## src/rtl/instr_loader.sv

```systemverilog
// Boot-time program loader: takes a length-prefixed byte stream, packs big-endian
// words and writes them to instruction memory from BASE, holding the core in reset until done.
module instr_loader #(
   parameter int                 A_WIDTH   = 32,
   parameter logic [A_WIDTH-1:0] BASE      = 32'hBFC00000,
   parameter int                 MAX_WORDS = 1024
) (
   input  logic               clk,
   input  logic               rst_n,
   input  logic               start,
   input  logic               byte_valid,
   input  logic [7:0]         byte_data,
   output logic               byte_ready,
   output logic               mem_we,
   output logic [A_WIDTH-1:0] mem_addr,
   output logic [31:0]        mem_wdata,
   output logic               busy,
   output logic               done,
   output logic               err,
   output logic               cpu_rst_n
);

   localparam int WW = $clog2(MAX_WORDS + 1);

   typedef enum logic [2:0] {S_IDLE, S_LEN, S_DATA, S_WRITE, S_DONE, S_ERR} state_t;

   state_t             r_state;
   logic [23:0]        r_shift;
   logic [1:0]         r_cnt;
   logic [WW-1:0]      r_len;
   logic [WW-1:0]      r_widx;
   logic [A_WIDTH-1:0] r_addr;
   logic [31:0]        r_wdata;
   logic               r_we, r_ready, r_busy, r_done, r_err, r_cpu_rst_n;

   logic               w_xfer;
   logic [31:0]        w_shift;
   logic [WW-1:0]      w_widx_nx;

   assign w_xfer    = byte_valid & r_ready;
   assign w_shift   = {r_shift, byte_data};
   assign w_widx_nx = r_widx + WW'(1);

   always_ff @(posedge clk or negedge rst_n) begin
      if (!rst_n) begin
         r_state     <= S_IDLE;
         r_shift     <= '0;
         r_cnt       <= '0;
         r_len       <= '0;
         r_widx      <= '0;
         r_addr      <= BASE;
         r_wdata     <= '0;
         r_we        <= 1'b0;
         r_ready     <= 1'b0;
         r_busy      <= 1'b0;
         r_done      <= 1'b0;
         r_err       <= 1'b0;
         r_cpu_rst_n <= 1'b0;
      end else begin
         r_we <= 1'b0;
         case (r_state)
            S_IDLE, S_DONE, S_ERR: begin
               if (start) begin
                  r_state     <= S_LEN;
                  r_ready     <= 1'b1;
                  r_busy      <= 1'b1;
                  r_done      <= 1'b0;
                  r_err       <= 1'b0;
                  r_cpu_rst_n <= 1'b0;
                  r_cnt       <= '0;
                  r_widx      <= '0;
                  r_addr      <= BASE;
               end
            end
            S_LEN: begin
               if (w_xfer) begin
                  r_shift <= w_shift[23:0];
                  r_cnt   <= r_cnt + 2'd1;
                  if (r_cnt == 2'd3) begin
                     if (w_shift == 32'd0) begin
                        r_state     <= S_DONE;
                        r_ready     <= 1'b0;
                        r_busy      <= 1'b0;
                        r_done      <= 1'b1;
                        r_cpu_rst_n <= 1'b1;
                     end else if (w_shift > 32'(MAX_WORDS)) begin
                        r_state <= S_ERR;
                        r_ready <= 1'b0;
                        r_busy  <= 1'b0;
                        r_err   <= 1'b1;
                     end else begin
                        r_state <= S_DATA;
                        r_len   <= w_shift[WW-1:0];
                     end
                  end
               end
            end
            S_DATA: begin
               if (w_xfer) begin
                  r_shift <= w_shift[23:0];
                  r_cnt   <= r_cnt + 2'd1;
                  if (r_cnt == 2'd3) begin
                     r_wdata <= w_shift;
                     r_we    <= 1'b1;
                     r_ready <= 1'b0;
                     r_state <= S_WRITE;
                  end
               end
            end
            S_WRITE: begin
               // address/data were presented this cycle; step to the next word slot
               r_widx <= w_widx_nx;
               r_addr <= r_addr + A_WIDTH'(4);
               if (w_widx_nx == r_len) begin
                  r_state     <= S_DONE;
                  r_busy      <= 1'b0;
                  r_done      <= 1'b1;
                  r_cpu_rst_n <= 1'b1;
               end else begin
                  r_state <= S_DATA;
                  r_ready <= 1'b1;
               end
            end
            default: r_state <= S_IDLE;
         endcase
      end
   end

   assign byte_ready = r_ready;
   assign mem_we     = r_we;
   assign mem_addr   = r_addr;
   assign mem_wdata  = r_wdata;
   assign busy       = r_busy;
   assign done       = r_done;
   assign err        = r_err;
   assign cpu_rst_n  = r_cpu_rst_n;

endmodule

```

## config.mk

```make
export PLATFORM = asap7
export DESIGN_NAME = instr_loader
export DESIGN_NICKNAME = d
export VERILOG_FILES = /design/src/rtl/instr_loader.sv
export SDC_FILE = /design/constraint.sdc
export NUM_CORES = 1
export LEC_CHECK = 0
export BUFFER_PORTS_ARGS = -buffer_cell BUFx2_ASAP7_75t_R
export CELL_PAD_IN_SITES_DETAIL_PLACEMENT = 2
export CELL_PAD_IN_SITES_GLOBAL_PLACEMENT = 2
export CORE_MARGIN = 1
export CORE_UTILIZATION = 40
export CORNER = TC
export DETAILED_ROUTE_END_ITERATION = 10
export PLACE_DENSITY = 0.93
export SETUP_SLACK_MARGIN = 5.0
export SLEW_MARGIN = 25
export SYNTH_ARGS = -nofsm -noshare
export SYNTH_HDL_FRONTEND = slang
export SYNTH_SLANG_ARGS = --single-unit
export TNS_END_PERCENT = 30
```

## constraint.sdc

```tcl
# times in ps, capacitances in fF
create_clock -name clk -period 420 [get_ports clk]
set_input_delay 42 -clock clk [delete_from_list [all_inputs] [get_ports clk]]
set_output_delay 42 -clock clk [all_outputs]
set_load 10 [all_outputs]
```

; Word-level counts from Yosys, hierarchy flattened
; Index checks and enable logic that the tools add are counted.
; Widths: inputs -> output; s select.
[totals]
reg_bits = 120
in_bits = 12
output_inout_bits = 70
elab_cells = 98
[op_classes]
addsub = 3
magnitude_cmp = 1
n_eq_ne = 19
n_mux = 41
bitwise_logic = 3
reduce_logical = 19
[op_table]
columns = cell, n
row1 = $pmux 32 s2, 1
row2 = $add 32x3->32 const B, 1
row3 = $gt 32x11->1 const B, 1
row4 = $logic_not 32->1, 1
row5 = $mux 32, 1
row6 = $mux 3, 8
row7 = $pmux 11 s2, 1
row8 = $mux 1, 21
row9 = $ne 2x2->1 const B, 10
row10 = $reduce_and 6->1, 3
row11 = $pmux 3 s4, 1
row12 = $add 11x1->11 const B, 1
row13 = $eq 11x11->1, 1
row14 = $mux 11, 1
row15 = $reduce_and 5->1, 2
row16 = $reduce_and 8->1, 1
row17 = $eq 3x2->1 const B, 2
row18 = $eq 3x3->1 const B, 2
row19 = $pmux 1 s3, 2
row20 = $reduce_and 3->1, 2
row21 = $reduce_bool 2->1, 3
row22 = $mux 2, 2
row23 = $pmux 1 s4, 1
row24 = $pmux 2 s2, 1
row25 = 14 further kinds, 16

; Depth between registers and ports, before layout
; Gate-level depths: netlist (run 1).
[logic_depth]
depth_word = 6
depth_mapped = 8
depth_no_buf = 6

; Least setup slack after synthesis (run 1)
; OpenSTA, ideal clock, no wires.
[synth_timing]
kind = register to register
start = register r_addr[13] (netlist: mem_addr[13])
end = register r_addr[30] (netlist: mem_addr[30])
setup_ps = 8.5
arrival_ps = 359.1
required_ps = 411.5
slack_ps = 52.4
path_stages_with_launch = 8
path_buffers = 1
synth_period_minus_slack_ps = 367.6
path_cell_list = DFFASRHQNx1 > OR4x1 > OR5x1 > OR4x1 > OR5x1 > BUFx3 > OA211x2 > AO21x2
[synth_via]
elab_chain_cells = 2
[synth_lines]
columns = element, line
row1 = from (decl), 32  ; logic [A_WIDTH-1:0] r_addr;
row2 = from (signal assigned), 113  ; r_addr <= r_addr + A_WIDTH'(4);
row3 = $add 32x3->32, 113
row4 = $pmux 32 s2, 61  ; case (r_state)
; No other way between the ends.
; A chain may end at the register's enable or synchronous reset.

; Worst setup path after layout (run 1)
; Same ends and word-level chain as after synthesis.

==> results.toml, run 1 <==
[outcome]
outcome = "finished clean"

[logic_synthesis]
synth.cell_area_um2 = 91.21
yosysTopAreaCell = "DFFASRHQNx1"
ys.flop_type = "DFFASRHQNx1"
synth_top_cells_by_area = "DFFASRHQNx1 49%, NAND2x1 5.8%, OA21x2 5.6%"
async_flop_share = 1.000
synth_cell_types = 32
netlist.area_leader.share = 0.4904
ys_ff_latch = 118
synth.avg_cell_area_um2 = 0.1434
ys_seq_area_frac = 0.4904
netlist_instances = 636
yosysWarnings = 1

[setup_path]
r2r_cells = 6
path_class = "reg2reg"
crit_path_end_kind = "flip-flop"
crit_path_max_fanout = 6
path_depth = 6
cp_cell_sequence = "OR4x1 > OR5x1 > OR4x1 > OR5x1 > OA211x2 > AO21x2"
crit_arrival_ps = 472
start_kind = "flip-flop"
r2r_slack_ps = 28
critPathLaunch = "mem_addr[13]"
cpPeakStageDelay_ps = 77
path_delay_family = "simple AND/OR/NAND/NOR gates"
rr_startpoint = "mem_addr[13]"
r2r_end = "mem_addr[30]"
required_ps = 500
cp.buffers_inverters = 0
cpMaxStageDelayCell = "DFFASRHQNx1"

[clock_tree]
clk_path_buf_depth = 2
numCtsBuffers = 17
ctsHoldBuffers = 14
root_buffer = "BUFx4"
clock_latency_ps = 89
cts_setup_buffers = 0
cts_resized = 0
cts_tree = "built"
h-tree-depth = 4
cts_sinks = 118
clk_pin_slew_ps = 16

[final_layout]
final_cell_mix = "118 x DFFASRHQNx1, 118 x TIEHIx1, 99 x BUFx2"
final_util = 0.5055
syn_to_final_growth_pct = 23.99
drive_above_1_share = 0.3330
final_nets = 873
n_antenna_cell = 0
fill_cells = 1483

[sta]
max_freq_mhz = 2553
hold_viol = 0
finClkSkew_ps = 8.904
finalMaxSlewViolations = 0
final.setup.tns_ps = 0
worst_pin_slew_ps = 168.6
period_share = 0.9325
relSlewSlack = 0.4730
rsz0062_at_grt = "false"
fin_crit_ps = 391.7
setup_viol = 0

[power_and_ir_drop]
irDropWorstVdd_uv = 4142
power.density_mw_per_mm2 = 13540
leakage_nw = 82.43

[floorplan]
die_h_um = 17.10
ios = 82
std_cell_rows = 55
start_util = 0.4077
dieArea_um2 = 292.4
core-area_um2 = 223.7
die_w_um = 17.10

[global_routing]
grt_pass1_wl_um = 3630
grt_pass1_vias = 6503
grt_max_degree = 76
grt_util_all_layers = 0.09709
grt-ovfl-total = 0

[worst_hold_path]
hold_path_depth = 3
whs_endpoint = "r_len[2]"
hp-start = "byte_data[2]"
min_path_type = "in2reg"

[placement]
numPortBuffers = 79
gp_congestion = 0.5356
hpwl_um = 1569

[drt]
wl_um = 2340
dr.pass1.iters = 3
wl_per_cell_um = 2.378
viasPerCell = 6.871
ant_nets = 0
drc_errors = 0
drt_iter0_drc = 120
vias = 6761

[job]
max-cap-violations = 0
[cells in the mapped netlist (8+ instances only)]
cell type      n
NAND2x1       60
OA21x2        50
INVx1         94
AND2x2        34
OR2x2         18
AND3x1        17
XNOR2x2       15
NOR2x1        19
OR4x1         21
OA211x2        8
AO21x1        51
XOR2x2         9
OR3x1         26
AOI21x1       18
OAI21x1       10
OR5x1          8
DFFASRHQNx1  118
BUFx2         29
[area by class of cell]
cell class | count | area, um^2 | share of cell area
well taps | 110 | 3.208 | 0.02836
inverters | 94 | 4.126 | 0.03648
clock buffers | 18 | 3.572 | 0.03158
multi-input cells | 392 | 40.08 | 0.3544
clock inverters | 14 | 3.076 | 0.02720
flip-flops and latches | 118 | 44.73 | 0.3955
repair buffers | 118 | 9.054 | 0.08006
tie cells | 120 | 5.249 | 0.04641
[worst reg2reg max path: cells and delay by family (launching register included)]
| kind | cells | stage delay, ps |
|---|---|---|
| AOI/OAI and AO/OA | 2 | 69 |
| DFF | 1 | 77 |
| and+or+nand+nor | 4 | 241 |
[through the flow]
step | cell area (um^2) | setup WS, ps | hold slack, ps | instances | power [mW]
after floorplan | 96.37 | 52.41 | 15.33 | 754 | 1.014
after global placement | 104.9 | 36.25 | 59.83 | 931 | 1.129
after detailed placement | 104.9 | 30.58 | 60.64 | 931 | 1.142
after CTS | 112.6 | 27.89 | 0.1421 | 977 | 1.531
after global routing | 113.1 | 19.95 | 0.2433 | 984 | 1.576
final | 113.1 | 28.34 | 4.318 | 984 | 1.531
[flip-flops by register name, summed over array words and instances, names as in the netlist]
register and count:
mem_wdata 32, mem_addr 30, err 1, byte_ready 1
r_shift 24, cpu_rst_n 1, r_len 11, mem_we 1
r_state 3, busy 1, r_widx 11, r_cnt 2
[how the worst max path moves through the flow]
stage,end
6_report,mem_addr[30]
2_1_floorplan,mem_addr[30]
4_1_cts,mem_addr[30]
3_5_place_dp,mem_addr[30]
5_1_grt,mem_addr[30]
3_3_place_gp,mem_addr[30]
[power breakdown]
part / total, mW / internal, mW / switching [mW]
Clock: 0.382 / 0.200 / 0.182
Combinational: 0.659 / 0.235 / 0.424
Sequential: 0.490 / 0.408 / 0.0820
[per-layer routing]
metal	GRT usage	vias up	routed length, um
M1	-	2434	-
M3	0.2127	341	1255
M5	0.02138	0	40
M7	0	-	0
M2	0.2073	3939	874
M4	0.02949	47	169
M6	0	0	0
[kinds of logic (layout without fill, tap and decap cells)]
group / after synthesis / after routing / share of synthesized area
buffers and inverters: 124 / 244 / 0.06921
other: 2 / 120 / 0.0009591
flip-flops: 118 / 118 / 0.4904
AND/OR/NAND/NOR: 212 / 212 / 0.2134
AO/OA/AOI/OAI: 156 / 156 / 0.1838
XOR/XNOR: 24 / 24 / 0.04220
Note: power is estimated with default switching activity, not from simulation.
==> run 2, diff against run 1 <==
==> constraint.sdc (replaced) <==
# times in ps, capacitances in fF
create_clock -name clk -period 420 [get_ports clk]
set_input_delay 126 -clock clk [delete_from_list [all_inputs] [get_ports clk]]
set_output_delay 126 -clock clk [all_outputs]
set_load 10 [all_outputs]
==> run 2 against run 1 <==
Sequential share of layout area is 0.49 points higher. Via count is 2.1% lower. Hold slack better by 57 ps. Global-route usage is 0.096 points lower. Critical path type unchanged. Core utilization is 0.62 points lower. Die area stayed put. Sequential power hardly changed. First-iteration DRC count is 32% higher. Wire length is 2.0% lower. Highest routed layer is now M6. Clock skew is 0.84 ps higher.
==> results.toml, run 2 (synthesized netlist as in run 1, its figures left out) <==
[outcome]
outcome = "finished clean"

[setup_path]
crit_arrival_ps = 466
start_kind = "flip-flop"
path_class = "reg2reg"
r2r_cells = 6
r2r_end = "mem_addr[30]"
required_ps = 495
cpPeakStageDelay_ps = 76
cpMaxStageDelayCell = "DFFASRHQNx1"
crit_top_cell = "OR4x1"
critPathLaunch = "mem_addr[2]"
crit_path_end_kind = "flip-flop"
r2r_slack_ps = 28
cp_cell_sequence = "OR4x1 > OR4x1 > OR4x1 > OR5x1 > OA211x2 > AO21x2"
crit_path_max_fanout = 6
rr_startpoint = "mem_addr[2]"

[sta]
max_freq_mhz = 2553
rsz0062_at_grt = "false"
hold_ws_ps = 61.70
hold_viol = 0
setup_slack_ps = 28.36
fin_crit_ps = 391.6
period_share = 0.9325
finalMaxSlewViolations = 0
final.setup.tns_ps = 0
worst_pin_slew_ps = 173.2
setup_viol = 0
finClkSkew_ps = 9.740
relSlewSlack = 0.4587

[floorplan]
die_h_um = 17.10
core-area_um2 = 223.7
start_util = 0.4077
std_cell_rows = 55
ios = 82
dieArea_um2 = 292.4
die_w_um = 17.10

[global_routing]
grt_util_all_layers = 0.09613
m4_usage = 0.02370
grtUsagem2 = 0.2113
grt_pass1_vias = 6514
grt-ovfl-total = 0
top_usage_layer = "M2"
grt_pass1_wl_um = 3617
grt_util_m3 = 0.2085
grt_max_degree = 50

[job]
max-cap-violations = 0

[worst_hold_path]
whs_endpoint = "r_cnt[1]"
hold_path_depth = 1
min_path_type = "reg2reg"
hp-start = "r_cnt[1]"

[power_and_ir_drop]
power_mw = 1.509
irDropWorstVdd_uv = 3695
leakage_nw = 82.13
power.density_mw_per_mm2 = 13510

[clock_tree]
numCtsBuffers = 17
cts_sinks = 118
root_buffer = "BUFx4"
ctsHoldBuffers = 0
cts_resized = 0
h-tree-depth = 4
cts_setup_buffers = 0
clk_path_buf_depth = 2
clock_latency_ps = 88
cts_tree = "built"
clk_pin_slew_ps = 16

[final_layout]
final_cell_mix = "118 x DFFASRHQNx1, 118 x TIEHIx1, 93 x INVx1"
final_nets = 856
n_antenna_cell = 0
drive_above_1_share = 0.3197
final_util = 0.4993
largest_reg_flops = 32
syn_to_final_growth_pct = 22.48

[placement]
post-place-ws_ps = 19.52
numPortBuffers = 79
hpwl_um = 1623
gp_congestion = 0.5366

[drt]
dr.pass1.iters = 4
viasPerCell = 6.844
drc_errors = 0
ant_nets = 0
wl_um = 2294
drt_iter0_drc = 158
vias = 6618
wl_per_cell_um = 2.372
## run 2: final cells by class
cell class	count	area, um^2
fillers	1440	112.0
flip-flops and latches	118	44.73
multi-input cells	392	40.08
repair buffers	101	8.048
tie cells	120	5.249
inverters	94	4.126
clock buffers	17	3.368
well taps	110	3.208
clock inverters	15	2.901
## run 2: metrics by stage
step / instance area (um^2) / cells
2_1_floorplan: 96.37 / 754
3_3_place_gp: 105.4 / 935
3_5_place_dp: 105.4 / 935
4_1_cts: 111.7 / 967
5_1_grt: 111.7 / 967
6_report: 111.7 / 967
## run 2: worst max-delay path by stage
stage	to	slack (ps)	cells after the start
after detailed placement	r_len[5]	20	8
final	mem_addr[30]	28	6
after global placement	r_len[7]	25	8
after CTS	mem_addr[30]	31	6
after floorplan	r_len[7]	38	7
after global routing	mem_addr[30]	20	6
## run 2: worst max-delay path: cells and delay by family, from the launching register on
family,cells,cell delay [ps]
compound gates,2,69
flops,1,76
simple gates,4,235
## run 2: metal layers
layer	part of all wire	wire, um
M2	0.38	867
M6	0.00044	1
M4	0.061	140
M3	0.54	1241
M7	0	0
M5	0.019	44
## run 2: power breakdown
group	leakage [nW]	switching, mW	internal [mW]
clock network	7.12	0.176	0.190
logic	54.8	0.419	0.231
registers	20.2	0.0844	0.408
total	82.1	0.680	0.830
==> run 3, diff against run 2 <==
- clock period: 420 -> 400 ps (I/O delays scaled with it)
==> run 3 against run 2 <==
Hold slack got worse by 20 ps. Non-clock buffer count increased by 11. Power increased by 5.6%. Critical path type unchanged. Sequential power increased by 4%. Critical path depth unchanged.
==> results.toml, run 3 (synthesized netlist as in run 1, its figures left out) <==
[setup_path]
cpMaxStageDelayCell = "OR5x1"
crit_arrival_ps = 462
cpPeakStageDelay_ps = 71
r2r_slack_ps = 15
start_kind = "flip-flop"
required_ps = 477
rr_startpoint = "mem_addr[14]"
cp_cell_sequence = "OR4x1 > OR5x1 > OR4x1 > OR5x1 > OA211x2 > AO21x2"
crit_path_max_fanout = 6
crit_path_end_kind = "flip-flop"
r2r_cells = 6
path_class = "reg2reg"
r2r_end = "mem_addr[30]"

[drt]
wl_m2_um = 867
vias = 6638
dr.pass1.iters = 3
route.m4.wl_um = 157
wl_m3_um = 1139
top_layer_used = "M5"
drt_iter0_drc = 144
drc_errors = 0
wl_per_cell_um = 2.249
viasPerCell = 6.787
wl_um = 2200
ant_nets = 0

[power_and_ir_drop]
irDropWorstVdd_uv = 3567
power_mw = 1.594
leakage_nw = 84.59
power.density_mw_per_mm2 = 14230

[sta]
worst_pin_slew_ps = 139.3
fin_crit_ps = 384.7
finClkSkew_ps = 5.945
setup_slack_ps = 15.27
finalMaxSlewViolations = 0
max_freq_mhz = 2599
hold_viol = 0
period_share = 0.9618
setup_viol = 0
rsz0062_at_grt = "false"
final.setup.tns_ps = 0
hold_ws_ps = 41.45
relSlewSlack = 0.5647

[clock_tree]
cts_resized = 0
h-tree-depth = 4
clock_latency_ps = 86
numCtsBuffers = 17
cts_sinks = 118
root_buffer = "BUFx4"
ctsHoldBuffers = 0
clk_pin_slew_ps = 16
clk_path_buf_depth = 2
cts_setup_buffers = 0
cts_tree = "built"

[final_layout]
design_area_um2 = 112.1
largest_reg_flops = 32
syn_to_final_growth_pct = 22.86
final_cells = 978
final_cell_mix = "118 x DFFASRHQNx1, 118 x TIEHIx1, 93 x INVx1"
final_util = 0.5009
final_nets = 867
n_antenna_cell = 0
drive_above_1_share = 0.3283
fill_cells = 1428

[placement]
post-place-cells = 946
post-place-ws_ps = 20.42
place_area_um2 = 106.6
hpwl_um = 1576
numPortBuffers = 79
gp_congestion = 0.5550

[floorplan]
core-area_um2 = 223.7
die_h_um = 17.10
die_w_um = 17.10
ios = 82
std_cell_rows = 55
dieArea_um2 = 292.4
start_util = 0.4077

[global_routing]
grt-ovfl-total = 0
grt_pass1_vias = 6491
grt_util_all_layers = 0.09213
grt_max_degree = 65
grt_pass1_wl_um = 3499

[worst_hold_path]
min_path_type = "in2async"

[outcome]
outcome = "finished clean"

[job]
max-cap-violations = 0
run 3: cell types whose count changed in the layout (fill, tap and decap cells not counted):
| cell | before | now |
|---|---|---|
| BUFx8 | 0 | 1 |
| INVx3 | 0 | 3 |
| BUFx3 | 17 | 30 |
| BUFx24 | 0 | 1 |
| BUFx10 | 16 | 17 |
| BUFx6f | 6 | 2 |
| INVx5 | 3 | 2 |
| INVx4 | 3 | 1 |
| CKINVDCx5p33 | 5 | 1 |
| INVx6 | 2 | 6 |
| INVx8 | 1 | 0 |
run 3: power by group:
group	switching [mW]	total (mW)	internal [mW]
combinational	0.447	0.700	0.253
sequential	0.0819	0.511	0.429
clock	0.179	0.384	0.205
run 3: worst max-delay path: cells and delay by family, from the launching register on:
family,cells,cell delay (ps)
and+or+nand+nor,4,238
AOI/OAI and AO/OA,2,68
DFF,1,69
run 3: area by class of cell:
type / instances / area (um^2) / area share
clock buffer: 18 / 3.543 / 0.03162
multi-input combinational: 392 / 40.08 / 0.3577
clock inverter: 14 / 1.881 / 0.01678
timing repair buffer: 112 / 9.244 / 0.08249
sequential: 118 / 44.73 / 0.3992
inverter: 94 / 4.126 / 0.03682
tap: 110 / 3.208 / 0.02862
tie: 120 / 5.249 / 0.04684
run 3: layer usage:
metal	vias up	global-route usage
M1	2422	-
M2	3868	0.2032
M3	305	0.1959
M4	43	0.02897
M5	0	0.02043
M6	0	0
M7	-	0
run 3: how the worst max path moves through the flow:
stage                       from           end  slack [ps]  cells past startpoint
floorplan           byte_data[7]      r_len[7]          24                      7
global placement    byte_data[7]          busy          22                      8
detailed placement   mem_addr[4]  mem_addr[30]          20                      6
CTS                  mem_addr[4]  mem_addr[30]          17                      6
global route        mem_addr[14]  mem_addr[30]          10                      6
finish              mem_addr[14]  mem_addr[30]          15                      6
